$ cat src/rtl/branch_pkg.sv
// rtl/branch_pkg.sv - shared types and constants for the branch redirect unit
package branch_pkg;

    localparam int RQ_DATA_WIDTH = 32;
    localparam int unsigned PC_STEP = 4;

    typedef enum logic [1:0] {
        RUN     = 2'd0,
        SQ_ID   = 2'd1,
        SQ_BOTH = 2'd2,
        SQ_EX   = 2'd3
    } squash_state_e;

    typedef struct packed {
        logic [RQ_DATA_WIDTH-1:0] fallback;
    } rq_entry_t;

endpackage

$ cat src/rtl/recovery_queue.sv
// rtl/recovery_queue.sv - circular FIFO of mispredict fallback addresses
module recovery_queue
    import branch_pkg::*;
#(
    parameter int DEPTH = 2
) (
    input  logic      clk,
    input  logic      reset,
    input  logic      push,
    input  rq_entry_t push_entry,
    input  logic      pop,
    input  logic      clear,
    output logic      full,
    output logic      empty,
    output rq_entry_t head,
    output logic      overflow
);

    localparam int PTR_W = (DEPTH > 1) ? $clog2(DEPTH) : 1;
    localparam int CNT_W = $clog2(DEPTH + 1);

    rq_entry_t        mem_q [DEPTH];
    rq_entry_t        mem_d [DEPTH];
    logic [PTR_W-1:0] rd_ptr_q, rd_ptr_d;
    logic [PTR_W-1:0] wr_ptr_q, wr_ptr_d;
    logic [CNT_W-1:0] count_q, count_d;
    logic             push_ok;
    logic             pop_ok;

    function automatic logic [PTR_W-1:0] ptr_inc(input logic [PTR_W-1:0] p);
        return (p == PTR_W'(DEPTH - 1)) ? '0 : p + PTR_W'(1);
    endfunction

    assign empty    = (count_q == '0);
    assign full     = (count_q == CNT_W'(DEPTH));
    assign head     = mem_q[rd_ptr_q];
    // A pop in the same cycle frees a slot, so a push into a full queue still lands.
    assign pop_ok   = pop & ~empty;
    assign push_ok  = push & (~full | pop_ok);
    assign overflow = push & ~clear & ~push_ok;

    // Pointer, occupancy and storage update; clear discards everything at once.
    always_comb begin
        mem_d    = mem_q;
        rd_ptr_d = rd_ptr_q;
        wr_ptr_d = wr_ptr_q;
        count_d  = count_q;
        if (clear) begin
            rd_ptr_d = '0;
            wr_ptr_d = '0;
            count_d  = '0;
        end else begin
            if (push_ok) begin
                mem_d[wr_ptr_q] = push_entry;
                wr_ptr_d        = ptr_inc(wr_ptr_q);
            end
            if (pop_ok) begin
                rd_ptr_d = ptr_inc(rd_ptr_q);
            end
            case ({push_ok, pop_ok})
                2'b10:   count_d = count_q + CNT_W'(1);
                2'b01:   count_d = count_q - CNT_W'(1);
                default: count_d = count_q;
            endcase
        end
    end

    // Queue state registers.
    always_ff @(posedge clk or negedge reset) begin
        if (!reset) begin
            mem_q    <= '{default: '0};
            rd_ptr_q <= '0;
            wr_ptr_q <= '0;
            count_q  <= '0;
        end else begin
            mem_q    <= mem_d;
            rd_ptr_q <= rd_ptr_d;
            wr_ptr_q <= wr_ptr_d;
            count_q  <= count_d;
        end
    end

endmodule

$ cat src/rtl/branch_redirect_unit.sv
// rtl/branch_redirect_unit.sv - fetch PC, redirect and flush control; BRANCH_STATS_EN adds counters
module branch_redirect_unit
    import branch_pkg::*;
#(
    parameter int                 PC_WIDTH  = 32,
    parameter logic [PC_WIDTH-1:0] RESET_PC = '0,
    parameter int                 IDX_WIDTH = 3,
    parameter int                 RQ_DEPTH  = 2
) (
    input  logic                 clk,
    input  logic                 reset,
    input  logic                 stall,
    input  logic                 id_is_branch,
    input  logic                 id_predict_taken,
    input  logic [PC_WIDTH-1:0]  id_branch_target,
    input  logic                 ex_branch_valid,
    input  logic                 ex_flush,
    output logic [PC_WIDTH-1:0]  pc,
    output logic [IDX_WIDTH-1:0] id_pc_idx,
    output logic [IDX_WIDTH-1:0] ex_pc_idx,
    output logic                 if_id_flush,
    output logic                 id_ex_flush,
    output logic                 rq_overflow,
    output logic [31:0]          stat_branches,
    output logic [31:0]          stat_mispredicts
);

    squash_state_e       state_q, state_d;
    logic [PC_WIDTH-1:0] pc_q, pc_d;
    logic [PC_WIDTH-1:0] id_pc_q, id_pc_d;
    logic [PC_WIDTH-1:0] ex_pc_q, ex_pc_d;
    logic                id_valid_q, id_valid_d;
    logic                ex_valid_q, ex_valid_d;
    logic                ovf_q, ovf_d;

    logic                squash_id;
    logic                squash_ex;
    logic                id_br;
    logic                mis;
    logic                pred_redirect;
    logic                advance;
    logic                rq_push;
    logic                rq_pop;
    logic                rq_full;
    logic                rq_empty;
    logic                rq_drop;
    rq_entry_t           rq_in;
    rq_entry_t           rq_head;
    logic [PC_WIDTH-1:0] head_pc;
    logic [PC_WIDTH-1:0] fallback_pc;
    logic                unused_ok;

    assign squash_id     = (state_q == SQ_ID) || (state_q == SQ_BOTH);
    assign squash_ex     = (state_q == SQ_BOTH) || (state_q == SQ_EX);
    assign id_br         = id_is_branch & ~squash_id;
    assign mis           = ex_branch_valid & ex_flush & ~squash_ex;
    assign pred_redirect = id_br & id_predict_taken & ~stall;
    // A mispredict must redirect even while the pipe is stalled.
    assign advance       = ~stall | mis;

    assign rq_push       = id_br & ~stall & ~mis;
    assign rq_pop        = ex_branch_valid & ~squash_ex;
    assign fallback_pc   = id_predict_taken ? (id_pc_q + PC_WIDTH'(PC_STEP)) : id_branch_target;
    assign rq_in         = '{fallback: RQ_DATA_WIDTH'(fallback_pc)};
    assign head_pc       = PC_WIDTH'(rq_head.fallback);

    recovery_queue #(
        .DEPTH (RQ_DEPTH)
    ) u_rq (
        .clk        (clk),
        .reset      (reset),
        .push       (rq_push),
        .push_entry (rq_in),
        .pop        (rq_pop),
        .clear      (mis),
        .full       (rq_full),
        .empty      (rq_empty),
        .head       (rq_head),
        .overflow   (rq_drop)
    );

    // Next fetch PC, flush strobes and stage PC tracking.
    always_comb begin
        pc_d        = pc_q;
        id_pc_d     = id_pc_q;
        ex_pc_d     = ex_pc_q;
        id_valid_d  = id_valid_q;
        ex_valid_d  = ex_valid_q;
        if_id_flush = 1'b0;
        id_ex_flush = 1'b0;
        ovf_d       = ovf_q | rq_drop;
        if (mis) begin
            pc_d        = head_pc;
            if_id_flush = 1'b1;
            id_ex_flush = 1'b1;
        end else if (!stall) begin
            if (pred_redirect) begin
                pc_d        = id_branch_target;
                if_id_flush = 1'b1;
            end else begin
                pc_d = pc_q + PC_WIDTH'(PC_STEP);
            end
        end
        if (advance) begin
            id_pc_d    = pc_q;
            id_valid_d = ~if_id_flush;
            ex_pc_d    = id_pc_q;
            ex_valid_d = id_valid_q & ~id_ex_flush;
        end
    end

    // Squash FSM: masks the bubbles left behind by each redirect.
    always_comb begin
        state_d = state_q;
        if (mis) begin
            state_d = SQ_BOTH;
        end else if (!stall) begin
            case (state_q)
                RUN:     state_d = pred_redirect ? SQ_ID : RUN;
                SQ_ID:   state_d = RUN;
                SQ_BOTH: state_d = SQ_EX;
                SQ_EX:   state_d = pred_redirect ? SQ_ID : RUN;
                default: state_d = RUN;
            endcase
        end
    end

    // Fetch/stage registers, FSM state and sticky overflow.
    always_ff @(posedge clk or negedge reset) begin
        if (!reset) begin
            state_q    <= RUN;
            pc_q       <= RESET_PC;
            id_pc_q    <= '0;
            ex_pc_q    <= '0;
            id_valid_q <= 1'b0;
            ex_valid_q <= 1'b0;
            ovf_q      <= 1'b0;
        end else begin
            state_q    <= state_d;
            pc_q       <= pc_d;
            id_pc_q    <= id_pc_d;
            ex_pc_q    <= ex_pc_d;
            id_valid_q <= id_valid_d;
            ex_valid_q <= ex_valid_d;
            ovf_q      <= ovf_d;
        end
    end

    assign pc          = pc_q;
    assign id_pc_idx   = id_pc_q[IDX_WIDTH+1:2];
    assign ex_pc_idx   = ex_pc_q[IDX_WIDTH+1:2];
    assign rq_overflow = ovf_q;

    assign unused_ok = ^{ex_pc_q[PC_WIDTH-1:IDX_WIDTH+2], ex_pc_q[1:0], ex_valid_q, rq_full, rq_empty};

`ifdef BRANCH_STATS_EN
    logic [31:0] stat_br_q, stat_br_d;
    logic [31:0] stat_mis_q, stat_mis_d;

    // Saturating resolved-branch and mispredict counters.
    always_comb begin
        stat_br_d  = stat_br_q;
        stat_mis_d = stat_mis_q;
        if (rq_pop && (stat_br_q != '1)) begin
            stat_br_d = stat_br_q + 32'd1;
        end
        if (mis && (stat_mis_q != '1)) begin
            stat_mis_d = stat_mis_q + 32'd1;
        end
    end

    // Counter registers.
    always_ff @(posedge clk or negedge reset) begin
        if (!reset) begin
            stat_br_q  <= '0;
            stat_mis_q <= '0;
        end else begin
            stat_br_q  <= stat_br_d;
            stat_mis_q <= stat_mis_d;
        end
    end

    assign stat_branches    = stat_br_q;
    assign stat_mispredicts = stat_mis_q;
`else
    assign stat_branches    = '0;
    assign stat_mispredicts = '0;
`endif

endmodule

$ cat config.mk
export PLATFORM = ihp-sg13g2
export DESIGN_NAME = branch_redirect_unit
export DESIGN_NICKNAME = d
export VERILOG_FILES = /design/src/rtl/branch_pkg.sv /design/src/rtl/recovery_queue.sv /design/src/rtl/branch_redirect_unit.sv
export SDC_FILE = /design/constraint.sdc
export NUM_CORES = 1
export LEC_CHECK = 0
export ABC_AREA = 1
export BUFFER_PORTS_ARGS = -buffer_cell sg13g2_buf_2
export CORE_ASPECT_RATIO = 0.9
export CORE_MARGIN = 18
export CORE_UTILIZATION = 57
export DETAILED_ROUTE_END_ITERATION = 6
export HOLD_SLACK_MARGIN = 0.12
export PLACE_DENSITY = 0.89
export SLEW_MARGIN = 20
export SYNTH_ARGS = -nofsm -noshare
export SYNTH_HDL_FRONTEND = slang
export SYNTH_SLANG_ARGS = --single-unit
$ cat constraint.sdc
create_clock -name clk -period 3.4 [get_ports clk]
set_input_delay 0.68 -clock clk [delete_from_list [all_inputs] [get_ports clk]]
set_output_delay 0.68 -clock clk [all_outputs]
set_load 0.005 [all_outputs]
# Yosys cells after proc, flatten, opt, wreduce, memory -nomap -nowiden
# Index checks and enable logic that the tools add are counted.
[word_totals]
ff_bits = 140
latch_bits = 0
mem_count = 0
ram_bits = 0
word_cells = 86
output_inout_bits = 105
mem_bits_ro = 0
[classes]
n_reduce_logical = 10
bitwise = 24
n_lt_le_gt_ge = 3
n_addsub = 6
n_shift = 0
div = 0
n_eq_ne = 7
muxes = 26
mul = 0
[op_table]
columns = ["cell", "count"]
rows = [
  ["$mux 32", 8],
  ["$add 32x3->32 const B", 2],
  ["$bwmux 64", 1],
  ["$demux 32 s1", 1],
  ["$and 1x1->1", 12],
  ["$mux 1", 11],
  ["$eq 2x2->1 const B", 4],
  ["$not 1->1", 7],
  ["$mux 2", 3],
  ["$pmux 2 s3", 1],
  ["$eq 2x1->1 const B", 2],
  ["$ge 2x2->1 const B", 2],
  ["$logic_not 2->1", 2],
  ["$not 1->2", 2],
  ["$pmux 2 s2", 1],
  ["$reduce_bool 2->1", 2],
  ["$or 1x1->1", 3],
  ["$reduce_bool 3->1", 1],
  ["$add 1x1->1 const B", 2],
  ["$add 2x1->2 const B", 1],
  ["$logic_or 1x1->1", 2],
  ["$lt 2x1->1 const B", 1],
  ["$ne 2x1->1 const B", 1],
  ["$reduce_and 2->1", 1],
  ["3 further kinds", 3],
]

# Logic depth before layout (Yosys ltp)
# Gate-level depths: netlist (run 1).
[logic_depth]
depth_word = 10
depth_mapped = 20
ltp_nobuf = 20

# Cells and area by module
# From an unflattened synthesis (run 1), not the netlist that was laid out.
[hier_totals]
hier_cells = 951
hier_area_um2 = 13897.4
[by_module_without_submodules]
columns = ["module", "area_per_inst_um2", "n_inst", "cells_each"]
rows = [
  ["branch_redirect_unit", 8261.9, 1, 641],
  ["recovery_queue", 5635.5, 1, 310],
]

# Worst setup path after synthesis (run 1)
# OpenSTA, ideal clock, no wires.
[synth_path]
kind = "register to register"
startpoint = "reg pc_q[3] (netlist: pc[3])"
endpoint = "reg pc_q[31] (netlist: pc[31])"
synth_period_minus_slack_ns = 2.575
stages_incl_launch_ff = 21
arrival_time_ns = 2.453
setup_slack_ns = 0.825
t_required_ns = 3.278
path_cell_list = "dfrbpq_1 -> nand2_2 -> nor2_2 -> nand2_2 -> nor2_2 -> nand2_2 -> nor3_2 -> nand2_2 -> nor2_2 -> nand3_1 -> nor3_2 -> nand4_1 -> nor3_2 -> nand4_1 -> nor3_2 -> nand3_1 -> nor3_2 -> nand2_2 -> nand2b_1 -> nand3_1 -> a21oi_2"
[synth_between]
elab_chain_len = 4
[synth_rtl]
columns = ["element", "line_no", "text"]
rows = [
  ["start: declaration", "branch_redirect_unit.sv:29", "logic [PC_WIDTH-1:0] pc_q, pc_d;"],
  ["start signal: assignment", "branch_redirect_unit.sv:140", "pc_q <= pc_d;"],
  ["$add 32x3->32", "branch_redirect_unit.sv:101", "pc_d = pc_q + PC_WIDTH'(PC_STEP);"],
  ["$mux 32", "branch_redirect_unit.sv:97", "if (pred_redirect) begin"],
  ["$mux 32", "branch_redirect_unit.sv:96", "end else if (!stall) begin"],
  ["$mux 32", "branch_redirect_unit.sv:92", "if (mis) begin"],
]
# Every way passes these cells. The select of a mux whose other input is x is not followed.
# A chain may end at the register's enable or synchronous reset.

# Final worst setup path (run 1)
[layout_path]
startpoint = "reg pc_q[4] (netlist: pc[4])"
endpoint = "reg pc_q[30] (netlist: pc[30])"
# Same word-level chain as after synthesis.

==> impl_metrics.json, run 1 <==
{
  "status": "finished, violations left",
  "violations": "fanout limit",
  "yosysSeqAreaShare_pct": 50.04,
  "overflow": 0,
  "multi_input_area_sq_um": 5383,
  "rows": 38,
  "drtAntennaViolNets": 0,
  "final_cells": 1115,
  "yosysTopAreaCellShare_pct": 50.04,
  "cts_root_buffer": "buf_8",
  "fill_cells": 1071,
  "cts_buffers": 49,
  "gp_congestion": 0.5280,
  "synth-simple-area-share_pct": 19.11,
  "wl_metal3_um": 12900,
  "wl_metal2_um": 15120,
  "cts_tree": "built",
  "cts_sinks": 138,
  "io_pins": 144,
  "grt_antenna_before_repair": 0,
  "layout.nets": 1146,
  "yosysMostFrequentCell": "dfrbpq_1",
  "crit_path_max_incr_delay_ns": 0.23,
  "holdBufCountCts": 0,
  "ir_drop_mv": 8.233,
  "critical_path.most_common_cell": "nor3_2",
  "layout_min_cycle_time_ns": 3.194,
  "ys.flop_type": "dfrbpq_1",
  "power.leakage_nw": 562.6,
  "drc": 0,
  "grt_first_pass_wirelength_um": 46380,
  "synth_compound_area_share_pct": 17.07,
  "avgSynthCellArea_sq_um": 14.51,
  "synthTopCellsByCount": "dfrbpq_1 (138), buf_1 (117), nand2_1 (112)",
  "grt_max_degree": 17,
  "report.final.hold_viol_count": 0,
  "cts.htree.levels": 5,
  "drv_fanout": 1,
  "crit_arrival_ns": 3.42,
  "start_kind": "flop",
  "syn_area_sq_um": 13510,
  "required_ns": 3.63,
  "muxShareOfSynthArea_pct": 1.612,
  "grt_pass1_vias": 6751,
  "ys_warn_count": 1,
  "core_area_sq_um": 23240,
  "final_core_util_pct": 69.40,
  "fp.dieArea_sq_um": 36100,
  "path_cells": "inv_1 -> nor2_2 -> nand2_2 -> nor2_2 -> nand2_2 -> nor3_2 -> nand2_2 -> nor2_2 -> nand3_1 -> nor3_2 -> nand4_1 -> buf_2 -> nor3_2 -> nand4_1 -> buf_2 -> nor3_2 -> nand3_1 -> nor3_2 -> inv_1 -> nand2_1 -> nand3_1 -> a22oi_1",
  "vias": 6957,
  "dp.cells": 1049,
  "port_buffers": 79,
  "critPathSlowestCell": "nand3_1",
  "critPathMaxFanout": 5,
  "viasPerCell": 6.239,
  "slew_viol_final": 0,
  "setup.worst_path.end_class": "flop",
  "area_growth_syn_to_layout_pct": 19.34,
  "routed-wl-metal4_um": 2217,
  "finalWirelength_um": 30270,
  "register_area_sq_um": 6760,
  "slew_headroom_pct": 85.25,
  "synth_comb_area_leader": "simple AND/OR/NAND/NOR gates",
  "yosysTopAreaCell": "dfrbpq_1",
  "ys_top_cells_by_area": "dfrbpq_1 (50%), a21oi_1 (7.3%), buf_1 (6.3%), nand2_1 (6.0%), o21ai_1 (5.5%)",
  "layout-drive-gt1-share_pct": 13.72,
  "path_class": "flop to flop",
  "skew_ns": 0.007202,
  "synthCells": 931,
  "clk_path_buf_depth": 3,
  "start_util_pct": 58.15,
  "track_usage_pct": 11.03,
  "n_antenna_cell": 0,
  "initialDrtViolationCount": 552,
  "worst_pin_slew_ns": 0.3698,
  "drt-pass1-iter-count": 5,
  "max_freq_mhz": 313.1,
  "insertion_delay_ns": 0.37,
  "synth-xor-area-share_pct": 2.041,
  "drv_cap": 0,
  "fin_crit_sh_pct": 93.95,
  "setup_viol": 0,
  "hold_class": "flop to flop",
  "dieHeight_um": 182.1,
  "nWellTaps": 0,
  "whs_ns": 0.2876,
  "ys_ff_latch": 138,
  "die_w_um": 198.3,
  "dp_hpwl_um": 22030,
  "wire_per_inst_um": 27.15,
  "cts.clk_slew.worst_paths_ns": 0.02,
  "synth.distinct_cells": 28,
  "power.density_nw_per_um2": 447.9
}
[power breakdown]
part | internal (mW) | switching [mW]
Sequential | 3.23 | 0.353
Clock | 1.40 | 0.603
Combinational | 0.661 | 0.973
[path summary, 6_finish.rpt]
kind	from	end	slack, ns	depth (start not counted)
max	pc[4]	pc[30]	0.21	22
max reg2reg	pc[4]	pc[30]	0.21	22
min reg2reg	rq_overflow	rq_overflow	0.29	1
max in group asynchronous	reset	u_rq.mem_q[41]	2.04	4
min	rq_overflow	rq_overflow	0.29	1
min in group asynchronous	reset	u_rq.mem_q[17]	0.55	1
[layout by cell type (no fill, tap or decap), drive strengths merged]
master  count
buf       229
dfrbpq    138
nand2     118
a21oi     110
inv       101
nor2      101
o21ai      82
tielo      64
a22oi      33
nand3      32
nor3       23
xnor2      16
nand2b     15
a221oi     13
mux2       12
nor2b       8
nand4       7
and2        5
nand3b      3
xor2        3
and3        1
a21o        1
[cells by family (layout without fill, tap and decap cells)]
family / count (synthesis) / after routing
AND/OR/NAND/NOR: 313 / 313
AO/OA/AOI/OAI: 239 / 239
buffers and inverters: 209 / 330
flip-flops: 138 / 138
XOR/XNOR: 19 / 19
multiplexers: 12 / 12
other: 1 / 64
[worst max-delay path, delay by kind of cell (launching register included)]
kind	cells	cell delay, ns
AO/OA/AOI/OAI	1	0.11
AND/OR/NAND/NOR	17	2.32
flip-flops	1	0.22
buffers and inverters	4	0.41
[state kept, by name, summed over array words and instances, names as in the netlist, 2 cells and up]
register      count
ex_pc_q           3
u_rq.mem_q       64
state_q           2
u_rq.count_q      2
pc               32
id_pc_q          32
[layout make-up]
| cell class | instances | area share [%] |
|---|---|---|
| Clock inverter | 10 | 0.3376 |
| Multi-Input combinational cell | 583 | 33.39 |
| Inverter | 91 | 3.083 |
| Sequential cell | 138 | 41.93 |
| Clock buffer | 49 | 9.328 |
| Timing Repair Buffer | 180 | 9.058 |
| Tie cell | 64 | 2.881 |
[repair_timing]
action / CTS / global route
setup endpoints to repair: 0 / 6
setup buffers: 0 / 7
resized for setup: 0 / 0
[stage by stage]
stage | cell area [sq um] | power [mW] | setup WS (ns) | setup TNS, ns
2_1_floorplan | 13970 | 4.554 | 0.8254 | 0
3_3_place_gp | 14500 | 5.048 | 0.4107 | 0
3_5_place_dp | 14500 | 5.138 | 0.1547 | 0
4_1_cts | 16060 | 7.180 | 0.09749 | 0
5_1_grt | 16120 | 7.562 | -0.03292 | -0.03292
6_report | 16120 | 7.223 | 0.2058 | 0
[routing by layer]
layer / part of all wire, % / up-vias / global-route usage (%)
Metal5: 0.10 / - / 0
Metal4: 7.3 / 4 / 0.4889
Metal3: 43 / 361 / 16.88
Metal2: 50 / 3152 / 27.99
Metal1: - / 3440 / -
Note: power is estimated with default switching activity, not from simulation.
==> inputs of run 2 (changes only) <==
--- a/config.mk
+++ b/config.mk
@@ -9,10 +9,11 @@
 export BUFFER_PORTS_ARGS = -buffer_cell sg13g2_buf_2
 export CORE_ASPECT_RATIO = 0.9
 export CORE_MARGIN = 18
-export CORE_UTILIZATION = 57
+export CORE_UTILIZATION = 42
 export DETAILED_ROUTE_END_ITERATION = 6
 export HOLD_SLACK_MARGIN = 0.12
-export PLACE_DENSITY = 0.89
+export PLACE_DENSITY = 0.7
+export REMOVE_ABC_BUFFERS = 1
 export SLEW_MARGIN = 20
 export SYNTH_ARGS = -nofsm -noshare
 export SYNTH_HDL_FRONTEND = slang
==> run 2 against run 1 <==
Hold slack worse by 0.0058 ns. Power is 1.2% lower. Largest power group unchanged. Sequential share of layout area hardly changed. Critical path depth is 4 lower. Sequential power hardly changed. Setup slack better by 0.18 ns. Critical endpoint is now u_rq.mem_q[31]. The run still ends with fanout limit unresolved. Count of clock-buffer cells in the layout stayed put. Non-clock buffer count is 1 higher. Final area hardly changed.
==> impl_metrics.json, run 2 (synthesized netlist as in run 1, its figures left out) <==
{
  "drtAntennaViolNets": 0,
  "fin_setup_tns_ns": 0,
  "crit_arrival_ns": 3.25,
  "final_cell_mix": "dfrbpq_1 (138), nand2_1 (112), a21oi_1 (109), inv_1 (100)",
  "mostFrequentLayoutCell": "dfrbpq_1",
  "slew_headroom_pct": 84.48,
  "io_pins": 144,
  "grt_first_pass_wirelength_um": 45770,
  "max_freq_mhz": 332.0,
  "p_sw_mw": 1.840,
  "violations": "fanout limit",
  "register_area_sq_um": 6760,
  "wire_per_inst_um": 26.57,
  "grt_antenna_before_repair": 0,
  "fp.dieArea_sq_um": 46400,
  "use_metal3_pct": 14.47,
  "fill_cells": 1822,
  "rows": 44,
  "setup_viol": 0,
  "p_sw_share_pct": 25.79,
  "largest_reg_flops": 64,
  "power.density_nw_per_um2": 442.3,
  "drt-pass1-iter-count": 4,
  "critPathMaxFanout": 5,
  "slew_viol_final": 0,
  "overflow": 0,
  "viasPerCell": 5.891,
  "setup.worst_path.end_class": "flop",
  "layout.nets": 1147,
  "worst_pin_slew_ns": 0.3892,
  "drv_fanout": 1,
  "cts_tree": "built",
  "drv_cap": 0,
  "start_util_pct": 43.07,
  "metal4_usage_pct": 0,
  "initialDrtViolationCount": 346,
  "largest-register": "u_rq.mem_q",
  "finalWirelength_um": 29650,
  "layout_min_cycle_time_ns": 3.012,
  "report.final.hold_viol_count": 0,
  "dieHeight_um": 206.2,
  "critical_path.most_common_cell": "nor3_2",
  "clock_power_share_pct": 28.0,
  "p_seq_share_pct": 49.8,
  "setup_slack_ns": 0.3877,
  "insertion_delay_ns": 0.37,
  "path_cells": "nand2_2 -> nor3_2 -> nand4_1 -> nor3_2 -> nand4_1 -> nor3_2 -> nand4_1 -> buf_2 -> nor3_2 -> nand4_1 -> nor3_2 -> nand3_1 -> nor3_2 -> nand2_1 -> nand2_1 -> nand3_1 -> nand3_1 -> nand2_1",
  "cp_top_family": "simple AND/OR/NAND/NOR gates",
  "ir_drop_mv": 7.267,
  "n_antenna_cell": 0,
  "rsz0062_at_grt": "true",
  "power.leakage_nw": 1045,
  "cts_root_buffer": "buf_8",
  "area_growth_syn_to_layout_pct": 19.40,
  "layout-drive-gt1-share_pct": 13.80,
  "port_buffers": 79,
  "cts_sinks": 138,
  "grt_pass1_vias": 6729,
  "vias": 6574,
  "required_ns": 3.64,
  "crit_path_max_incr_delay_ns": 0.26,
  "die_w_um": 225.1,
  "gp_congestion": 0.5172,
  "cts.clk_slew.worst_paths_ns": 0.02,
  "core_area_sq_um": 31370,
  "start_kind": "flop",
  "cts_buffers": 49,
  "grt_max_degree": 17,
  "skew_ns": 0.007945,
  "status": "finished, violations left",
  "clk_path_buf_depth": 3,
  "critPathSlowestCell": "nand4_1",
  "drc": 0,
  "hold_class": "flop to flop",
  "path_buf_inv": 1,
  "ctsResizeCount": 0,
  "multi_input_area_sq_um": 5383,
  "p_comb_share_pct": 22.2,
  "cts.htree.levels": 5,
  "fin_crit_sh_pct": 88.60,
  "grtUsagemetal2_pct": 20.14,
  "dpl_worst_slack_ns": 0.3890,
  "dp_hpwl_um": 22950,
  "track_usage_pct": 8.493,
  "grt_busiest_layer": "Metal2",
  "nWellTaps": 0,
  "p_int_mw": 5.294,
  "path_class": "flop to flop"
}
run 2: power groups by stage:
| stage | Sequential, mW | Clock, mW | Combinational, mW |
|---|---|---|---|
| 2_1_floorplan | 3.51 | 0 | 0.999 |
| 3_3_place_gp | 3.55 | 0 | 1.55 |
| 3_5_place_dp | 3.57 | 0 | 1.58 |
| 4_1_cts | 3.56 | 2.00 | 1.59 |
| 5_1_grt | 3.62 | 2.08 | 1.81 |
| 6_report | 3.56 | 1.99 | 1.58 |
run 2: worst paths after layout:
check | end | start | depth (start not counted) | slack [ns]
min in group asynchronous | u_rq.mem_q[15] | reset | 1 | 0.60
hold / removal | rq_overflow | rq_overflow | 1 | 0.28
setup reg to reg | u_rq.mem_q[31] | id_pc_q[2] | 18 | 0.39
hold reg to reg | rq_overflow | rq_overflow | 1 | 0.28
setup / recovery | u_rq.mem_q[31] | id_pc_q[2] | 18 | 0.39
max in group asynchronous | u_rq.mem_q[38] | reset | 4 | 2.03
run 2: worst reg2reg max path: stages (launching register included):
cell and delay, ns:
dfrbpq_1 0.21, nand2_2 0.09, nor3_2 0.11, nand4_1 0.26
nor3_2 0.23, nand4_1 0.26, nor3_2 0.16, nand4_1 0.15
buf_2 0.12, nor3_2 0.10, nand4_1 0.22, nor3_2 0.19
nand3_1 0.23, nor3_2 0.21, nand2_1 0.10, nand2_1 0.04
nand3_1 0.09, nand3_1 0.06, nand2_1 0.06
run 2: timing repair:
action                     CTS  global route
setup endpoints to repair    0             8
setup buffers                0             6
hold buffers                 0             0
run 2: cell type report:
class                      count  share of cell area [%]
sequential                   138                   41.90
multi-input combinational    583                   33.37
clock buffer                  49                   9.323
timing repair buffer         181                   9.109
inverter                      91                   3.081
tie                           64                   2.879
clock inverter                10                  0.3374
run 2: per-stage QoR:
stage | area [sq um] | hold slack [ns] | util (%) | std cells | power, mW
6_report | 16130 | 0.2817 | 51.42 | 1116 | 7.135
5_1_grt | 16130 | 0.2971 | 51.42 | 1116 | 7.509
4_1_cts | 16080 | 0.2843 | 51.25 | 1110 | 7.151
3_5_place_dp | 14520 | 0.2778 | 46.29 | 1051 | 5.144
3_3_place_gp | 14520 | 0.2761 | 46.29 | 1051 | 5.099
2_1_floorplan | 13110 | 0.2711 | - | 876 | 4.513
run 2: layer usage:
layer / vias to the layer above / wire, um / share of wire, %
Metal1: 3449 / - / -
Metal2: 3005 / 15200 / 51
Metal3: 120 / 13890 / 47
Metal4: 0 / 569 / 1.9
Metal5: - / 0 / 0
==> inputs of run 3 (changes only) <==
--- a/config.mk
+++ b/config.mk
@@ -7,9 +7,11 @@
 export LEC_CHECK = 0
 export ABC_AREA = 1
 export BUFFER_PORTS_ARGS = -buffer_cell sg13g2_buf_2
+export CAP_MARGIN = 0
 export CORE_ASPECT_RATIO = 0.9
 export CORE_MARGIN = 18
 export CORE_UTILIZATION = 42
+export CTS_BUF_LIST = sg13g2_buf_4
 export DETAILED_ROUTE_END_ITERATION = 6
 export HOLD_SLACK_MARGIN = 0.12
 export PLACE_DENSITY = 0.7
==> run 3 against run 2 <==
The flow still finishes with violations (fanout limit). Utilization down 2.6 points. Power is 14% lower. Wire length fell by 1.1%. Die area unchanged. Sequential cell count unchanged. Count of clock-buffer cells in the layout unchanged. Hold slack gained 0.0037 ns. Critical path depth unchanged. Global-route usage down 0.056 points. First-iteration DRC count is 1.2% lower. Highest routed layer is now Metal5.
==> impl_metrics.json, run 3 (synthesized netlist as in run 1, its figures left out) <==
{
  "status": "finished, violations left",
  "violations": "fanout limit",
  "overflow": 0,
  "start_kind": "flop",
  "ctsResizeCount": 0,
  "cts.htree.levels": 5,
  "cts_buffers": 49,
  "holdBufCountCts": 0,
  "drt-pass1-iter-count": 5,
  "rsz0062_at_grt": "false",
  "power.density_nw_per_um2": 398.1,
  "largest_reg_flops": 64,
  "cts_root_buffer": "buf_4",
  "port_buffers": 79,
  "die_w_um": 225.1,
  "drv_fanout": 1,
  "crit_arrival_ns": 3.26,
  "placed_area_sq_um": 14520,
  "p_sw_mw": 1.682,
  "path_class": "flop to flop",
  "p_int_mw": 4.419,
  "ir_drop_mv": 5.671,
  "design_area_sq_um": 15330,
  "whs_path_depth": 1,
  "wire_per_inst_um": 26.33,
  "grt_first_pass_wirelength_um": 45400,
  "gp_congestion": 0.5172,
  "cts.clk_slew.worst_paths_ns": 0.04,
  "n_antenna_cell": 0,
  "core_area_sq_um": 31370,
  "fp.dieArea_sq_um": 46400,
  "dp.cells": 1051,
  "worst_pin_slew_ns": 0.3739,
  "slew_headroom_pct": 85.09,
  "rows": 44,
  "insertion_delay_ns": 0.40,
  "mostFrequentLayoutCell": "dfrbpq_1",
  "dp_hpwl_um": 22950,
  "start_util_pct": 43.07,
  "layout-drive-gt1-share_pct": 13.82,
  "max_freq_mhz": 335.1,
  "finalWirelength_um": 29330,
  "initialDrtViolationCount": 342,
  "critPathMaxFanout": 5,
  "final_core_util_pct": 48.85,
  "postCtsSetupRepairBufs": 0,
  "p_comb_share_pct": 25.9,
  "final_cells": 1114,
  "largest-register": "u_rq.mem_q",
  "track_usage_pct": 8.436,
  "drtAntennaViolNets": 0,
  "grt_antenna_before_repair": 0,
  "grt_max_degree": 17,
  "fin_crit_sh_pct": 87.78,
  "clk_path_buf_depth": 3,
  "drv_cap": 0,
  "setup_slack_ns": 0.4155,
  "slew_viol_final": 0,
  "nWellTaps": 0,
  "rr_worst_depth": 18,
  "dpl_worst_slack_ns": 0.3890,
  "setup.worst_path.end_class": "flop",
  "area_growth_syn_to_layout_pct": 13.43,
  "layout_min_cycle_time_ns": 2.985,
  "cts_sinks": 138,
  "io_pins": 144,
  "p_seq_share_pct": 58.2,
  "p_sw_share_pct": 27.57,
  "skew_ns": 0.01754,
  "power_mw": 6.101,
  "whs_ns": 0.2854,
  "hold_class": "flop to flop",
  "clock_power_share_pct": 15.9,
  "dieHeight_um": 206.2,
  "setup_viol": 0,
  "required_ns": 3.67,
  "grt_pass1_vias": 6712,
  "layout.nets": 1145,
  "drc": 0,
  "vias": 6535,
  "power.leakage_nw": 1064,
  "final_cell_mix": "dfrbpq_1 (138), nand2_1 (112), a21oi_1 (109), inv_1 (100), nor2_1 (98)",
  "viasPerCell": 5.866,
  "cts_tree": "built",
  "fin_setup_tns_ns": 0,
  "report.final.hold_viol_count": 0
}
run 3: layout make-up:
| cell class | instances | area, sq um |
|---|---|---|
| Timing Repair Buffer | 179 | 1455 |
| Clock inverter | 10 | 54.43 |
| Tie cell | 64 | 464.5 |
| Clock buffer | 49 | 711.2 |
| Multi-Input combinational cell | 583 | 5383 |
| Sequential cell | 138 | 6760 |
| Inverter | 91 | 497.1 |
| Fill cell | 1907 | 16050 |
run 3: path summary, 6_finish.rpt:
check	from	slack [ns]	end
worst max-delay path	id_pc_q[2]	0.42	u_rq.mem_q[31]
worst min-delay path	rq_overflow	0.29	rq_overflow
worst max register to register	id_pc_q[2]	0.42	u_rq.mem_q[31]
worst min register to register	rq_overflow	0.29	rq_overflow
max in group asynchronous	reset	2.06	u_rq.mem_q[4]
min in group asynchronous	reset	0.58	u_rq.mem_q[15]
run 3: metal layers:
metal	track usage (%)	wire, um	up-vias	part of all wire [%]
Metal1	-	-	3441	-
Metal2	19.83	14820	2976	51
Metal3	14.51	13800	114	47
Metal4	0	676	4	2.3
Metal5	0	36	-	0.12
run 3: worst max-delay path, cell delays in order, from the launching register on:
cell and delay (ns):
dfrbpq_1 0.21, nand2_2 0.09, nor3_2 0.11, nand4_1 0.26
nor3_2 0.23, nand4_1 0.17, buf_4 0.11, nor3_2 0.12
nand4_1 0.23, nor3_2 0.14, nand4_1 0.23, nor3_2 0.19
nand3_1 0.23, nor3_2 0.20, nand2_1 0.09, nand2_1 0.04
nand3_1 0.09, nand3_1 0.06, nand2_1 0.05
run 3: power by group through the flow:
stage / clock (mW) / combinational (mW) / sequential (mW)
2_1_floorplan: 0 / 0.999 / 3.51
3_3_place_gp: 0 / 1.55 / 3.55
3_5_place_dp: 0 / 1.58 / 3.57
4_1_cts: 0.973 / 1.59 / 3.55
5_1_grt: 1.05 / 1.80 / 3.61
6_report: 0.970 / 1.58 / 3.55
